`src/rtl/lsu_pkg.sv`:
```
// Shared encodings for the load/store unit: access sizes, FSM states and the
// default data-memory depth.
package lsu_pkg;

  localparam int DMEM_DEPTH_DEF = 256;

  localparam logic [1:0] SZ_BYTE = 2'b00;
  localparam logic [1:0] SZ_HALF = 2'b01;
  localparam logic [1:0] SZ_WORD = 2'b10;
  localparam logic [1:0] SZ_ILL  = 2'b11;

  typedef enum logic [1:0] {
    IDLE  = 2'b00,
    READ  = 2'b01,
    WRITE = 2'b10,
    RESP  = 2'b11
  } lsu_state_e;

  // Number of bytes touched by an access; 0 marks the illegal encoding.
  function automatic logic [2:0] size_nbytes(input logic [1:0] size);
    logic [2:0] n;
    case (size)
      SZ_BYTE: n = 3'd1;
      SZ_HALF: n = 3'd2;
      SZ_WORD: n = 3'd4;
      default: n = 3'd0;
    endcase
    return n;
  endfunction

endpackage

```
`src/rtl/lsu_ctrl_if.sv`:
```
// Request/response handshake between the execute stage (master) and the
// load/store control stage (slave).
interface lsu_ctrl_if #(
  parameter int ADDR_W = 32
);

  logic              req_valid;
  logic              req_ready;
  logic              req_we;
  logic [1:0]        req_size;
  logic              req_unsigned;
  logic [ADDR_W-1:0] req_addr;
  logic [31:0]       req_wdata;
  logic              rsp_valid;
  logic [31:0]       rsp_rdata;
  logic              rsp_err;

  modport master (
    output req_valid, req_we, req_size, req_unsigned, req_addr, req_wdata,
    input  req_ready, rsp_valid, rsp_rdata, rsp_err
  );

  modport slave (
    input  req_valid, req_we, req_size, req_unsigned, req_addr, req_wdata,
    output req_ready, rsp_valid, rsp_rdata, rsp_err
  );

endinterface

```
`src/rtl/lsu_align.sv`:
```
// Combinational data path: load extraction with sign/zero extension, and the
// read-modify-write merge of store data into the word read from memory.
module lsu_align
  import lsu_pkg::*;
(
  input  logic [1:0]  size,
  input  logic        is_unsigned,
  input  logic [31:0] rd,
  input  logic [31:0] wdata,
  output logic [31:0] load_data,
  output logic [31:0] store_data
);

  logic [2:0] nbytes;

  assign nbytes = size_nbytes(size);

  // The memory word port starts at the access address, so lane 0 always holds
  // the lowest addressed byte; lanes beyond the access width keep old data.
  generate
    for (genvar gi = 0; gi < 4; gi++) begin : g_lane
      assign store_data[8*gi +: 8] = (3'(gi) < nbytes) ? wdata[8*gi +: 8]
                                                       : rd[8*gi +: 8];
    end
  endgenerate

  always_comb begin
    load_data = rd;
    case (size)
      SZ_BYTE: load_data = {{24{~is_unsigned & rd[7]}}, rd[7:0]};
      SZ_HALF: load_data = {{16{~is_unsigned & rd[15]}}, rd[15:0]};
      default: load_data = rd;
    endcase
  end

endmodule

```
`src/rtl/lsu_ctrl.sv`:
```
// Load/store control stage in front of a byte-addressed data memory.
// Define MISALIGN_TRAP_EN to fault misaligned halfword/word accesses.
module lsu_ctrl
  import lsu_pkg::*;
#(
  parameter int ADDR_W     = 32,
  parameter int DMEM_DEPTH = DMEM_DEPTH_DEF
) (
  input  logic              clk,
  input  logic              reset,
  lsu_ctrl_if.slave         req_bus,
  output logic              mem_re,
  output logic              mem_we,
  output logic [ADDR_W-1:0] mem_addr,
  output logic [31:0]       mem_wdata,
  input  logic [31:0]       mem_rdata
);

  localparam int AW1 = ADDR_W + 1;

  lsu_state_e        state_reg, state_next;
  logic              we_reg;
  logic              uns_reg;
  logic              err_reg;
  logic [1:0]        size_reg;
  logic [ADDR_W-1:0] addr_reg;
  logic [31:0]       wdata_reg;
  logic [31:0]       rd_reg;

  logic              accept;
  logic              size_ill;
  logic              out_of_range;
  logic              misaligned;
  logic              req_fault;
  logic [AW1-1:0]    last_byte;
  logic [31:0]       load_data;
  logic [31:0]       store_data;

  assign req_bus.req_ready = (state_reg == IDLE) && reset;
  assign accept            = req_bus.req_valid && req_bus.req_ready;

  // One extra bit so that addresses near the top of the space cannot wrap
  // back into range.
  assign size_ill     = (req_bus.req_size == SZ_ILL);
  assign last_byte    = {1'b0, req_bus.req_addr}
                      + AW1'(size_nbytes(req_bus.req_size)) - AW1'(1);
  assign out_of_range = last_byte > AW1'(DMEM_DEPTH - 1);

`ifdef MISALIGN_TRAP_EN
  assign misaligned = ((req_bus.req_size == SZ_HALF) && req_bus.req_addr[0])
                   || ((req_bus.req_size == SZ_WORD) && (req_bus.req_addr[1:0] != 2'b00));
`else
  assign misaligned = 1'b0;
`endif

  assign req_fault = size_ill || out_of_range || misaligned;

  always_ff @(posedge clk or negedge reset) begin
    if (!reset) begin
      state_reg <= IDLE;
    end else begin
      state_reg <= state_next;
    end
  end

  always_ff @(posedge clk or negedge reset) begin
    if (!reset) begin
      we_reg    <= 1'b0;
      uns_reg   <= 1'b0;
      err_reg   <= 1'b0;
      size_reg  <= 2'b00;
      addr_reg  <= '0;
      wdata_reg <= '0;
      rd_reg    <= '0;
    end else begin
      if (accept) begin
        we_reg    <= req_bus.req_we;
        uns_reg   <= req_bus.req_unsigned;
        err_reg   <= req_fault;
        size_reg  <= req_bus.req_size;
        addr_reg  <= req_bus.req_addr;
        wdata_reg <= req_bus.req_wdata;
      end
      // Memory drives data_out on the negedge inside READ.
      if (state_reg == READ) begin
        rd_reg <= mem_rdata;
      end
    end
  end

  always_comb begin
    state_next = state_reg;
    case (state_reg)
      IDLE: begin
        if (accept) begin
          if (req_fault) begin
            state_next = RESP;
          end else if (!req_bus.req_we) begin
            state_next = READ;
          end else if (req_bus.req_size == SZ_WORD) begin
            state_next = WRITE;
          end else begin
            state_next = READ;
          end
        end
      end
      READ:    state_next = we_reg ? WRITE : RESP;
      WRITE:   state_next = RESP;
      RESP:    state_next = IDLE;
      default: state_next = IDLE;
    endcase
  end

  lsu_align u_align (
    .size        (size_reg),
    .is_unsigned (uns_reg),
    .rd          (rd_reg),
    .wdata       (wdata_reg),
    .load_data   (load_data),
    .store_data  (store_data)
  );

  // All memory and response outputs come from registered state only.
  always_comb begin
    mem_re            = 1'b0;
    mem_we            = 1'b0;
    mem_addr          = '0;
    mem_wdata         = '0;
    req_bus.rsp_valid = 1'b0;
    req_bus.rsp_err   = 1'b0;
    req_bus.rsp_rdata = '0;
    case (state_reg)
      READ: begin
        mem_re   = 1'b1;
        mem_addr = addr_reg;
      end
      WRITE: begin
        mem_we    = 1'b1;
        mem_addr  = addr_reg;
        mem_wdata = store_data;
      end
      RESP: begin
        req_bus.rsp_valid = 1'b1;
        req_bus.rsp_err   = err_reg;
        if (!err_reg && !we_reg) begin
          req_bus.rsp_rdata = load_data;
        end
      end
      default: ;
    endcase
  end

endmodule
```
`src/flat_wrapper.sv`:
```
// flat-port wrapper written by rule: the top's interface ports become plain ports
module lsu_ctrl_flat import lsu_pkg::*;
#(
  parameter int ADDR_W     = 32,
  parameter int DMEM_DEPTH = DMEM_DEPTH_DEF
)
  (clk, reset, mem_re, mem_we, mem_addr, mem_wdata, mem_rdata, req_bus_req_valid, req_bus_req_we, req_bus_req_size, req_bus_req_unsigned, req_bus_req_addr, req_bus_req_wdata, req_bus_req_ready, req_bus_rsp_valid, req_bus_rsp_rdata, req_bus_rsp_err);
  lsu_ctrl_if #(.ADDR_W(ADDR_W)) req_bus_i ();
  input  logic clk;
  input  logic reset;
  output logic mem_re;
  output logic mem_we;
  output logic [ADDR_W-1:0] mem_addr;
  output logic [31:0] mem_wdata;
  input  logic [31:0] mem_rdata;
  input wire logic [$bits(req_bus_i.req_valid)-1:0] req_bus_req_valid;
  input wire logic [$bits(req_bus_i.req_we)-1:0] req_bus_req_we;
  input wire logic [$bits(req_bus_i.req_size)-1:0] req_bus_req_size;
  input wire logic [$bits(req_bus_i.req_unsigned)-1:0] req_bus_req_unsigned;
  input wire logic [$bits(req_bus_i.req_addr)-1:0] req_bus_req_addr;
  input wire logic [$bits(req_bus_i.req_wdata)-1:0] req_bus_req_wdata;
  output wire logic [$bits(req_bus_i.req_ready)-1:0] req_bus_req_ready;
  output wire logic [$bits(req_bus_i.rsp_valid)-1:0] req_bus_rsp_valid;
  output wire logic [$bits(req_bus_i.rsp_rdata)-1:0] req_bus_rsp_rdata;
  output wire logic [$bits(req_bus_i.rsp_err)-1:0] req_bus_rsp_err;
  assign req_bus_i.req_valid = req_bus_req_valid;
  assign req_bus_i.req_we = req_bus_req_we;
  assign req_bus_i.req_size = req_bus_req_size;
  assign req_bus_i.req_unsigned = req_bus_req_unsigned;
  assign req_bus_i.req_addr = req_bus_req_addr;
  assign req_bus_i.req_wdata = req_bus_req_wdata;
  assign req_bus_req_ready = req_bus_i.req_ready;
  assign req_bus_rsp_valid = req_bus_i.rsp_valid;
  assign req_bus_rsp_rdata = req_bus_i.rsp_rdata;
  assign req_bus_rsp_err = req_bus_i.rsp_err;
  lsu_ctrl #(.ADDR_W(ADDR_W), .DMEM_DEPTH(DMEM_DEPTH)) u_core (.clk(clk), .reset(reset), .req_bus(req_bus_i), .mem_re(mem_re), .mem_we(mem_we), .mem_addr(mem_addr), .mem_wdata(mem_wdata), .mem_rdata(mem_rdata));
endmodule
```
`config.mk`:
```
export PLATFORM = asap7
export DESIGN_NAME = lsu_ctrl_flat
export DESIGN_NICKNAME = d
export VERILOG_FILES = /design/src/rtl/lsu_pkg.sv /design/src/rtl/lsu_ctrl_if.sv /design/src/rtl/lsu_align.sv /design/src/rtl/lsu_ctrl.sv /design/src/flat_wrapper.sv
export SDC_FILE = /design/constraint.sdc
export NUM_CORES = 1
export LEC_CHECK = 0
export BUFFER_PORTS_ARGS = -buffer_cell BUFx4_ASAP7_75t_R
export CORE_ASPECT_RATIO = 1.5
export CORE_UTILIZATION = 56
export CORNER = BC
export DETAILED_ROUTE_END_ITERATION = 16
export PLACE_DENSITY = 0.81
export SLEW_MARGIN = 0
export SYNTH_ARGS = -nofsm -noshare
export SYNTH_HDL_FRONTEND = slang
export SYNTH_SLANG_ARGS = --single-unit
```
`constraint.sdc`:
```
# times in ps, capacitances in fF
create_clock -name clk -period 410 [get_ports clk]
set_input_delay 20.5 -clock clk [delete_from_list [all_inputs] [get_ports clk]]
set_output_delay 20.5 -clock clk [all_outputs]
set_load 2 [all_outputs]
```
==> impl_metrics.tcl, run 1 <==
set metrics [dict create \
    drive_above_1_share_pct 40.2 \
    hp-class "in2reg" \
    clock_latency_ps 50 \
    wl_m4_um 301 \
    crit_arrival_ps 293 \
    rr_endpoint "u_core.addr_reg[24]$_DFFE_PN0P_" \
    fp.dieH_um 19.8 \
    critical_path_class "reg2out" \
    worst_pin_slew_ps 203 \
    clk_pin_slew_worst_paths_ps 21 \
    grt_use_total_pct 13.5 \
    crit_required_ps 390 \
    status "completed" \
    cts_made_buffers 9 \
    rsz0062_at_grt "false" \
    synthDistinctLibCells 42 \
    wirelength_um 3050 \
    initial_core_util_pct 57.1 \
    p_leak_nw 84.3 \
    htreeDepth 3 \
    row_count 65 \
    crit_buf_inv 3 \
    vias_per_cell 7.00 \
    synthToLayoutAreaGrowth_pct 29.9 \
    holdWs_ps 3.07 \
    layout.nets 1439 \
    ff2ff_setup_slack_ps 125 \
    clock_sinks 103 \
    cap_violations 0 \
    grt_pass1_wl_um 4770 \
    reg2regPathDepth 4 \
    critPathTopFamily "buffers and inverters" \
    cellPowerDensity_nw_per_um2 15600 \
    finalSetupTns_ps 0 \
    placed_cell_area_um2 142 \
    ys_seq_area_share_pct 32.9 \
    cp-end-kind "primary output" \
    drtIter0Drc 364 \
    gr-total-overflow 0 \
    tritoncts "done" \
    timing.final.crit_period_ps 314 \
    ys_ff_latch 103 \
    r2r_start "u_core.state_reg[0]$_DFFE_PN0P_" \
    endpoint "mem_addr[27]" \
    crit_top_cell "NOR2x1" \
    die_w_um 13.9 \
    core_um2 208 \
    post_drt_wl_per_cell_um 2.07 \
    startpoint "u_core.state_reg[1]$_DFFE_PN0P_" \
    port_buffers 203 \
    path_max_fanout 34 \
    cts_setup_buffers 0 \
    synth_area_um2 119 \
    place_ws_ps 76.6 \
    critPathLaunchType "flip-flop" \
    report.final.setup_viol 0 \
    syn_inst 944 \
    dieArea_um2 275 \
    ir_drop_v 0.00554 \
    drc 0 \
    finalCritPeriodShare_pct 76.6 \
    max_freq_ghz 3.19 \
    slowest_delay_ps 64 \
    design_area_um2 154 \
    post-route-util_pct 74.2 \
    setup_ws_ps 96.0 \
    wl_m2_um 896 \
    vias 10300 \
    fin_worst_skew_ps 3.38 \
    dp_hpwl_um 2230 \
    slew_viol_final 0 \
    postSynthAreaPerCell_um2 0.126 \
    grt_max_degree 87 \
    cts-root-buf "BUFx4" \
    grt_pass1_vias 9633 \
    worstPathCellList "INVx1 > AND2x2 > NOR2x1 > BUFx3 > NOR2x1 > BUFx4" \
    io_pins 204 \
    crit_path_top_delay_cell "DFFASRHQNx1" \
    maxSlewHeadroom_pct 36.4 \
    cp.depth 6 \
    n_antenna_cell 0 \
    m3_length_um 1670 \
    clk_path_buf_depth 2 \
    routabilityCongestion 0.564 \
    firstDrtPassIters 4 \
    hold_violations 0 \
    ant_nets 0 \
    yosys_warnings 1 \
]
==> cell families (layout without fill, tap and decap cells) <==
| group | Yosys count | after routing | share of synthesized area, % |
|---|---|---|---|
| and+or+nand+nor | 368 | 368 | 28.9 |
| AOI/OAI and AO/OA | 283 | 283 | 25.2 |
| buffers and inverters | 153 | 446 | 8.00 |
| DFF | 103 | 103 | 32.9 |
| xor gates and xnor gates | 36 | 36 | 4.87 |
| other | 1 | 103 | 0.0369 |
==> worst min-delay path, delay by kind of cell <==
family / cells / cell delay (ps)
buffers and inverters: 2 / 30
AO/OA/AOI/OAI: 1 / 16
==> per-stage QoR <==
stage	power, mW	cells
after floorplan	1.81	1046
after global placement	2.17	1309
after detailed placement	2.18	1309
after CTS	2.40	1468
after global routing	2.49	1469
final	2.40	1469
==> cell usage after synthesis, drive strengths merged <==
cell | number | area share [%]
AND5 | 8 | 0.79
AND4 | 10 | 0.86
INV | 77 | 2.8
AOI22 | 3 | 0.37
NAND2 | 49 | 3.6
NOR2 | 159 | 12
NOR3 | 7 | 0.95
OR4 | 23 | 2.0
OR5 | 11 | 1.1
AO211 | 1 | 0.20
XOR2 | 11 | 1.5
AOI21 | 19 | 1.9
AND2 | 26 | 2.0
OAI21 | 11 | 1.1
DFFASRHQN | 103 | 33
AO221 | 8 | 1.0
AO32 | 10 | 0.98
NAND3 | 5 | 0.68
BUF | 76 | 5.2
AO222 | 1 | 0.15
AO22 | 3 | 0.33
OAI22 | 2 | 0.25
OA21 | 45 | 3.9
AOI221 | 2 | 0.34
TIEHI | 1 | 0.037
AO21 | 128 | 9.4
OA211 | 42 | 4.1
AOI211 | 5 | 0.74
OA22 | 1 | 0.12
OA31 | 2 | 0.37
OR3 | 15 | 1.1
XNOR2 | 25 | 3.4
OR2 | 7 | 0.54
AND3 | 48 | 3.5
==> cell type report <==
class	instances	area (um2)
tie	103	4.51
clock buffer	13	1.31
clock inverter	1	0.0729
fill	1069	53.5
multi-input combinational	687	70.1
timing repair buffer	355	31.9
inverter	77	3.37
tap	130	3.79
sequential	103	39.0
==> how the worst min path moves through the flow <==
stage | end | slack (ps) | startpoint | cells after the start
global placement | u_core.rd_reg[24]$_DFFE_PN0P_ | 38 | reset | 1
detailed placement | u_core.rd_reg[24]$_DFFE_PN0P_ | 38 | reset | 1
global route | u_core.addr_reg[5]$_DFFE_PN0P_ | 0.2 | req_bus_req_addr[5] | 3
CTS | u_core.addr_reg[0]$_DFFE_PN0P_ | 0.8 | req_bus_req_addr[0] | 3
floorplan | u_core.addr_reg[0]$_DFFE_PN0P_ | 4 | reset | 0
finish | u_core.addr_reg[0]$_DFFE_PN0P_ | 3 | req_bus_req_addr[0] | 3
==> layer usage <==
| layer | GRT usage [%] | vias to the layer above | part of all wire, % |
|---|---|---|---|
| M5 | 5.28 | 0 | 5.9 |
| M6 | 0 | 0 | 0 |
| M4 | 2.91 | 171 | 9.9 |
| M3 | 31.2 | 713 | 55 |
| M1 | - | 3943 | - |
| M7 | 0 | - | 0 |
| M2 | 25.7 | 5454 | 29 |
==> where the power goes <==
group	leakage, nW	switching (mW)	total [mW]	internal (mW)
combinational	71.5	0.655	1.37	0.719
sequential	11.8	0.194	0.837	0.642
clock	1.02	0.119	0.193	0.0743
==> placed cells by master (no fill, tap or decap), types with 8 or more instances in the layout <==
cell type,instances
BUFx4,212
AND3x1,48
NOR2x1,158
AND4x1,10
OR4x1,18
INVx1,77
AND2x2,25
OR5x1,11
AO21x1,128
XNOR2x2,25
BUFx2,149
OA211x2,42
TIEHIx1,103
AO32x1,10
XOR2x2,11
AOI21x1,19
OAI21x1,11
OA21x2,45
AND5x1,8
DFFASRHQNx1,103
NAND2x1,49
OR3x1,14
==> what timing repair did <==
action | in CTS | in global routing
hold buffers | 145 | 1
gates resized for setup | 0 | 0
setup endpoints to repair | 0 | 0
endpoints found under the hold margin | 144 | 1
No activity file was read; power rests on OpenSTA's default activity.
==> inputs of run 2 (changes only) <==
==> constraint.sdc (replaced) <==
# times in ps, capacitances in fF
create_clock -name clk -period 320 [get_ports clk]
set_input_delay 16 -clock clk [delete_from_list [all_inputs] [get_ports clk]]
set_output_delay 16 -clock clk [all_outputs]
set_load 2 [all_outputs]
==> run 2 against run 1 <==
Against the previous run:
- global-route usage rose by 0.33 points
- clock power is 43% higher
- non-clock buffer count grew 47
- via count is 2.5% higher
- combinational power grew 32%
- sequential cell count stayed put
- total power up 31%
- highest routed layer unchanged
- cell count grew 3.3%
- worst setup slack worse by 74 ps
- largest power group unchanged
- die area unchanged
- count of clock-buffer cells in the layout is 1 lower
==> impl_metrics.tcl, run 2 (synthesis results as in run 1) <==
set metrics [dict create \
    status "completed" \
    p_seq_share_pct 33.7 \
    gr-total-overflow 0 \
    num-fill-cells 1055 \
    initial_core_util_pct 57.1 \
    top_usage_layer "M3" \
    dieArea_um2 275 \
    final_cells 1518 \
    firstDrtPassIters 4 \
    drc 0 \
    clock_latency_ps 50 \
    fin_worst_skew_ps 3.34 \
    cts-root-buf "BUFx4" \
    p_leak_nw 87.4 \
    finalSetupTns_ps 0 \
    cellPowerDensity_nw_per_um2 19900 \
    clock_sinks 103 \
    cp-end-kind "primary output" \
    hp-class "in2reg" \
    vias 10500 \
    crit_arrival_ps 282 \
    most-common-layout-cells "BUFx4 (212), BUFx2 (181), NOR2x1 (158)" \
    cap_violations 0 \
    fp.dieH_um 19.8 \
    multiInputGateArea_um2 70.1 \
    max_freq_ghz 3.36 \
    p_int_mw 1.87 \
    n_antenna_cell 0 \
    power.switching_mw 1.27 \
    maxSlewHeadroom_pct 34.5 \
    grt_pass1_wl_um 4870 \
    grt_use_m3_pct 32.4 \
    routabilityCongestion 0.553 \
    wl_m4_um 291 \
    path_max_fanout 66 \
    timing.final.crit_period_ps 298 \
    wl_m2_um 937 \
    finalCritPeriodShare_pct 93.0 \
    seqCellArea_um2 39.0 \
    slew_viol_final 0 \
    clk_pin_slew_worst_paths_ps 23 \
    crit_required_ps 304 \
    synthToLayoutAreaGrowth_pct 33.4 \
    critPathLaunchType "flip-flop" \
    clk_path_buf_depth 2 \
    cts_made_buffers 9 \
    dp_cells 1322 \
    grt_util_m2_pct 26.5 \
    row_count 65 \
    clockPowerShare_pct 8.8 \
    layout.nets 1486 \
    m3_length_um 1770 \
    layout_commonest_cell "BUFx4" \
    cts_resized 0 \
    port_buffers 203 \
    cts_hold_buf 167 \
    vias_per_cell 6.94 \
    ff2ff_setup_slack_ps 80 \
    tritoncts "done" \
    drive_above_1_share_pct 42.3 \
    core_um2 208 \
    critical_path_class "reg2out" \
    report.final.setup_viol 0 \
    hold_violations 0 \
    use_m4_pct 2.76 \
    ir_drop_v 0.00776 \
    ant_nets 0 \
    dp_hpwl_um 2270 \
    cts_setup_buffers 0 \
    p_sw_share_pct 40.6 \
    drtIter0Drc 288 \
    combPwrFrac_pct 57.5 \
    die_w_um 13.9 \
    grt_use_total_pct 13.8 \
    rsz0062_at_grt "false" \
    grt_pass1_vias 9855 \
    grt_max_degree 102 \
    io_pins 204 \
    wirelength_um 3170 \
    htreeDepth 3 \
    worst_pin_slew_ps 210 \
    post_drt_wl_per_cell_um 2.08 \
]
## run 2: cell count changes in the layout (fill, tap and decap cells not counted)
cell    delta
BUFx8      +1
BUFx3      +9
INVx5      +1
INVx3      +1
INVx4      +1
BUFx6f     +4
BUFx2     +32
## run 2: worst paths after layout
check                                                   endpoint                             start  cells after the start
worst max-delay path                                      mem_re   u_core.state_reg[1]$_DFFE_PN0P_                      4
worst max register to register      u_core.rd_reg[6]$_DFFE_PN0P_   u_core.state_reg[1]$_DFFE_PN0P_                      5
max in group asynchronous         u_core.addr_reg[6]$_DFFE_PN0P_                             reset                      5
min in group asynchronous          u_core.rd_reg[24]$_DFFE_PN0P_                             reset                      5
worst min register to register  u_core.wdata_reg[16]$_DFFE_PN0P_  u_core.wdata_reg[16]$_DFFE_PN0P_                      2
worst min-delay path            u_core.wdata_reg[21]$_DFFE_PN0P_             req_bus_req_wdata[21]                      4
## run 2: layer usage
layer,share of wire (%),vias to the layer above
M1,-,4039
M2,30,5643
M3,56,702
M4,9.2,152
M5,5.3,0
M6,0,0
M7,0,-
## run 2: worst max-delay path, stage by stage, from the launching register on
cell and delay, ps:
DFFASRHQNx1 64, INVx1 23, NOR2x2 11, BUFx3 40, BUFx4 52
## run 2: power groups by stage
stage | clock (mW) | combinational, mW | sequential, mW
6_report | 0.276 | 1.81 | 1.06
3_5_place_dp | 0 | 1.74 | 1.07
2_1_floorplan | 0 | 1.29 | 1.03
4_1_cts | 0.279 | 1.79 | 1.06
3_3_place_gp | 0 | 1.73 | 1.07
5_1_grt | 0.292 | 1.87 | 1.07
## run 2: metrics by stage
stage | worst slack (ps) | hold slack (ps) | utilization, % | power [mW] | area [um2]
after CTS | 34.9 | 0.0327 | 75.8 | 3.12 | 157
after detailed placement | 1.25 | 18.4 | 69.1 | 2.81 | 143
after global routing | 19.5 | 0.114 | 76.2 | 3.24 | 158
after global placement | 3.63 | 18.3 | 69.1 | 2.79 | 143
final | 22.3 | 2.08 | 76.2 | 3.14 | 158
after floorplan | 20.2 | -0.903 | - | 2.32 | 123
## run 2: final cells by class
type,count,share of cell area (%)
clock buffers,12,0.848
clock inverters,4,0.212
inverters,77,2.13
multi-input cells,687,44.3
flip-flops and latches,103,24.7
well taps,130,2.40
tie cells,103,2.85
repair buffers,402,22.6
==> inputs of run 3 (changes only) <==
--- a/config.mk
+++ b/config.mk
@@ -5,12 +5,13 @@
 export SDC_FILE = /design/constraint.sdc
 export NUM_CORES = 1
 export LEC_CHECK = 0
+export ABC_AREA = 1
 export BUFFER_PORTS_ARGS = -buffer_cell BUFx4_ASAP7_75t_R
 export CORE_ASPECT_RATIO = 1.5
 export CORE_UTILIZATION = 56
 export CORNER = BC
 export DETAILED_ROUTE_END_ITERATION = 16
-export PLACE_DENSITY = 0.81
+export PLACE_DENSITY = 0.89
 export SLEW_MARGIN = 0
 export SYNTH_ARGS = -nofsm -noshare
 export SYNTH_HDL_FRONTEND = slang
==> run 3 against run 2 <==
Against the previous run:
- sequential cell count did not move
- via count fell by 9.3%
- hold slack improved by 0.20 ps
- synthesized cell count fell by 3.7%
- register-to-register slack got worse by 26 ps
- clock power rose by 4%
==> impl_metrics.tcl, run 3 <==
set metrics [dict create \
    report.final.setup_viol 0 \
    status "completed" \
    vias 9558 \
    grt_use_total_pct 12.9 \
    p_int_mw 1.95 \
    post_drt_wl_per_cell_um 1.87 \
    power.switching_mw 1.32 \
    whs_path_depth 4 \
    worstPathCellList "BUFx3 > AND4x1 > NOR2x1 > AOI21x1 > BUFx4" \
    vias_per_cell 6.43 \
    slew_viol_final 0 \
    endpoint "req_bus_rsp_rdata[28]" \
    drive_above_1_share_pct 42.0 \
    ff2ff_setup_slack_ps 54 \
    n_antenna_cell 0 \
    core_um2 201 \
    initial_core_util_pct 56.7 \
    synthDistinctLibCells 30 \
    cts-root-buf "BUFx4" \
    clock_sinks 103 \
    ys_top_cells_by_area "DFFASRHQNx1 (34%), NOR2x1 (14%), AO21x1 (9.7%)" \
    worst_pin_slew_ps 267 \
    rr_endpoint "u_core.addr_reg[0]$_DFFE_PN0P_" \
    ant_nets 0 \
    fp.dieH_um 19.5 \
    maxSlewHeadroom_pct 16.4 \
    synth_common_cells "NOR2x1 (185), AO21x1 (126), DFFASRHQNx1 (103)" \
    synth_area_um2 114 \
    crit_path_top_delay_cell "NOR2x1" \
    cap_violations 0 \
    htreeDepth 3 \
    startpoint "u_core.size_reg[1]$_DFFE_PN0P_" \
    drtIter0Drc 219 \
    grt_pass1_wl_um 4450 \
    gr-total-overflow 0 \
    routabilityCongestion 0.560 \
    fin_worst_skew_ps 3.40 \
    cts_made_buffers 9 \
    synth_top_cell_by_area "DFFASRHQNx1" \
    synthToLayoutAreaGrowth_pct 35.4 \
    async_flop_share_pct 100 \
    syn_inst 909 \
    clock_latency_ps 50 \
    drc 0 \
    holdWs_ps 2.29 \
    crit_arrival_ps 280 \
    cts_setup_buffers 0 \
    synth_ff_type "DFFASRHQNx1" \
    path_max_fanout 20 \
    yosys_warnings 1 \
    critical_path_class "reg2out" \
    finalCritPeriodShare_pct 92.4 \
    io_pins 204 \
    yosysMostFrequentCell "NOR2x1" \
    finalSetupTns_ps 0 \
    synth_top_area_share_pct 34.3 \
    timing.final.crit_period_ps 296 \
    p_seq_share_pct 31.9 \
    grt_pass1_vias 9576 \
    dieArea_um2 265 \
    critPathLaunchType "flip-flop" \
    row_count 64 \
    reg2regPathDepth 5 \
    firstDrtPassIters 4 \
    cp-end-kind "primary output" \
    clk_pin_slew_worst_paths_ps 23 \
    max_freq_ghz 3.38 \
    layout_commonest_cell "BUFx4" \
    ir_drop_v 0.00560 \
    grt_max_degree 103 \
    ys_seq_area_share_pct 34.3 \
    tritoncts "done" \
    r2r_start "u_core.state_reg[0]$_DFFE_PN0P_" \
    clk_path_buf_depth 2 \
    port_buffers 203 \
    most-common-layout-cells "BUFx4 (212), BUFx2 (189), NOR2x1 (184)" \
    wirelength_um 2770 \
    rsz0062_at_grt "false" \
    p_sw_share_pct 40.5 \
    ys_ff_latch 103 \
    combPwrFrac_pct 59.2 \
    clockPowerShare_pct 8.8 \
    hold_violations 0 \
    layout.nets 1456 \
    die_w_um 13.6 \
    p_leak_nw 83.6 \
    slowest_delay_ps 63 \
    postSynthAreaPerCell_um2 0.125 \
    hp-class "in2reg" \
    crit_required_ps 304 \
    cellPowerDensity_nw_per_um2 21200 \
    dp_hpwl_um 2020 \
]
==> run 3: cell types whose count changed after synthesis, moves of 17 or more <==
cell / before / now
OA21x2: 45 / 28
NOR2x1: 159 / 185
XOR2x2: 11 / 32
OAI21x1: 11 / 31
AND3x1: 48 / 28
AOI21x1: 19 / 43
NAND2x1: 49 / 71
==> run 3: power groups by stage <==
stage / Sequential, mW / Combinational (mW) / Clock [mW]
after detailed placement: 1.05 / 1.87 / 0
after floorplan: 1.03 / 1.38 / 0
final: 1.04 / 1.94 / 0.288
after CTS: 1.04 / 1.92 / 0.290
after global routing: 1.06 / 2.01 / 0.304
after global placement: 1.05 / 1.85 / 0
==> run 3: critical path: cells and delay by family, from the launching register on <==
| kind | cells | cell delay, ps |
|---|---|---|
| flip-flops | 1 | 42 |
| AND/OR/NAND/NOR | 2 | 107 |
| AO/OA/AOI/OAI | 1 | 22 |
| buffers and inverters | 2 | 49 |
==> run 3: cell families after synthesis <==
group           after synthesis  share of synthesized area (%)
compound gates              265                           23.7
xor+xnor                     50                           7.08
buf+inv                     148                           7.76
flops                       103                           34.3
other cells                   1                         0.0384
simple gates                342                           27.1
==> run 3: layout make-up <==
| cell class | instances | area, um2 |
|---|---|---|
| clock buffer | 11 | 1.33 |
| clock inverter | 5 | 0.656 |
| fill | 905 | 46.5 |
| inverter | 78 | 3.51 |
| multi-input combinational | 657 | 65.9 |
| sequential | 103 | 39.0 |
| tap | 128 | 3.73 |
| tie | 103 | 4.51 |
| timing repair buffer | 401 | 35.4 |
==> run 3: worst min path at each step <==
stage                                      from                          endpoint  slack (ps)
after global placement                    reset  u_core.wdata_reg[25]$_DFFE_PN0P_          29
final                     req_bus_req_wdata[18]  u_core.wdata_reg[18]$_DFFE_PN0P_           2
after detailed placement                  reset  u_core.wdata_reg[25]$_DFFE_PN0P_          29
after floorplan                           reset    u_core.addr_reg[0]$_DFFE_PN0P_        -0.9
after global routing      req_bus_req_wdata[23]  u_core.wdata_reg[23]$_DFFE_PN0P_        -0.1
after CTS                     req_bus_req_valid  u_core.wdata_reg[23]$_DFFE_PN0P_         0.2
==> run 3: timing repair <==
action | in CTS | in global routing
hold buffers | 185 | 4
hold endpoints to repair | 131 | 4
endpoints found under the setup margin | 0 | 11
gates resized for setup | 0 | 1
==> run 3: layer usage <==
metal	share of wire [%]	global-route usage [%]	wire (um)	vias to the layer above
M7	0	0	0	-
M6	0	0	0	0
M5	5.4	4.82	150	0
M4	9.1	2.87	252	160
M3	57	30.7	1580	652
M2	28	23.6	788	5027
M1	-	-	-	3719
==> run 3: per-stage QoR <==
stage | instances | setup WS, ps | util [%] | power (mW) | instance area [um2]
floorplan | 1011 | 71.1 | - | 2.41 | 118
global placement | 1281 | 50.1 | 69.0 | 2.90 | 138
detailed placement | 1281 | 42.2 | 69.0 | 2.92 | 138
CTS | 1482 | 9.98 | 76.7 | 3.25 | 154
global route | 1486 | 12.5 | 76.8 | 3.37 | 154
finish | 1486 | 24.4 | 76.8 | 3.27 | 154
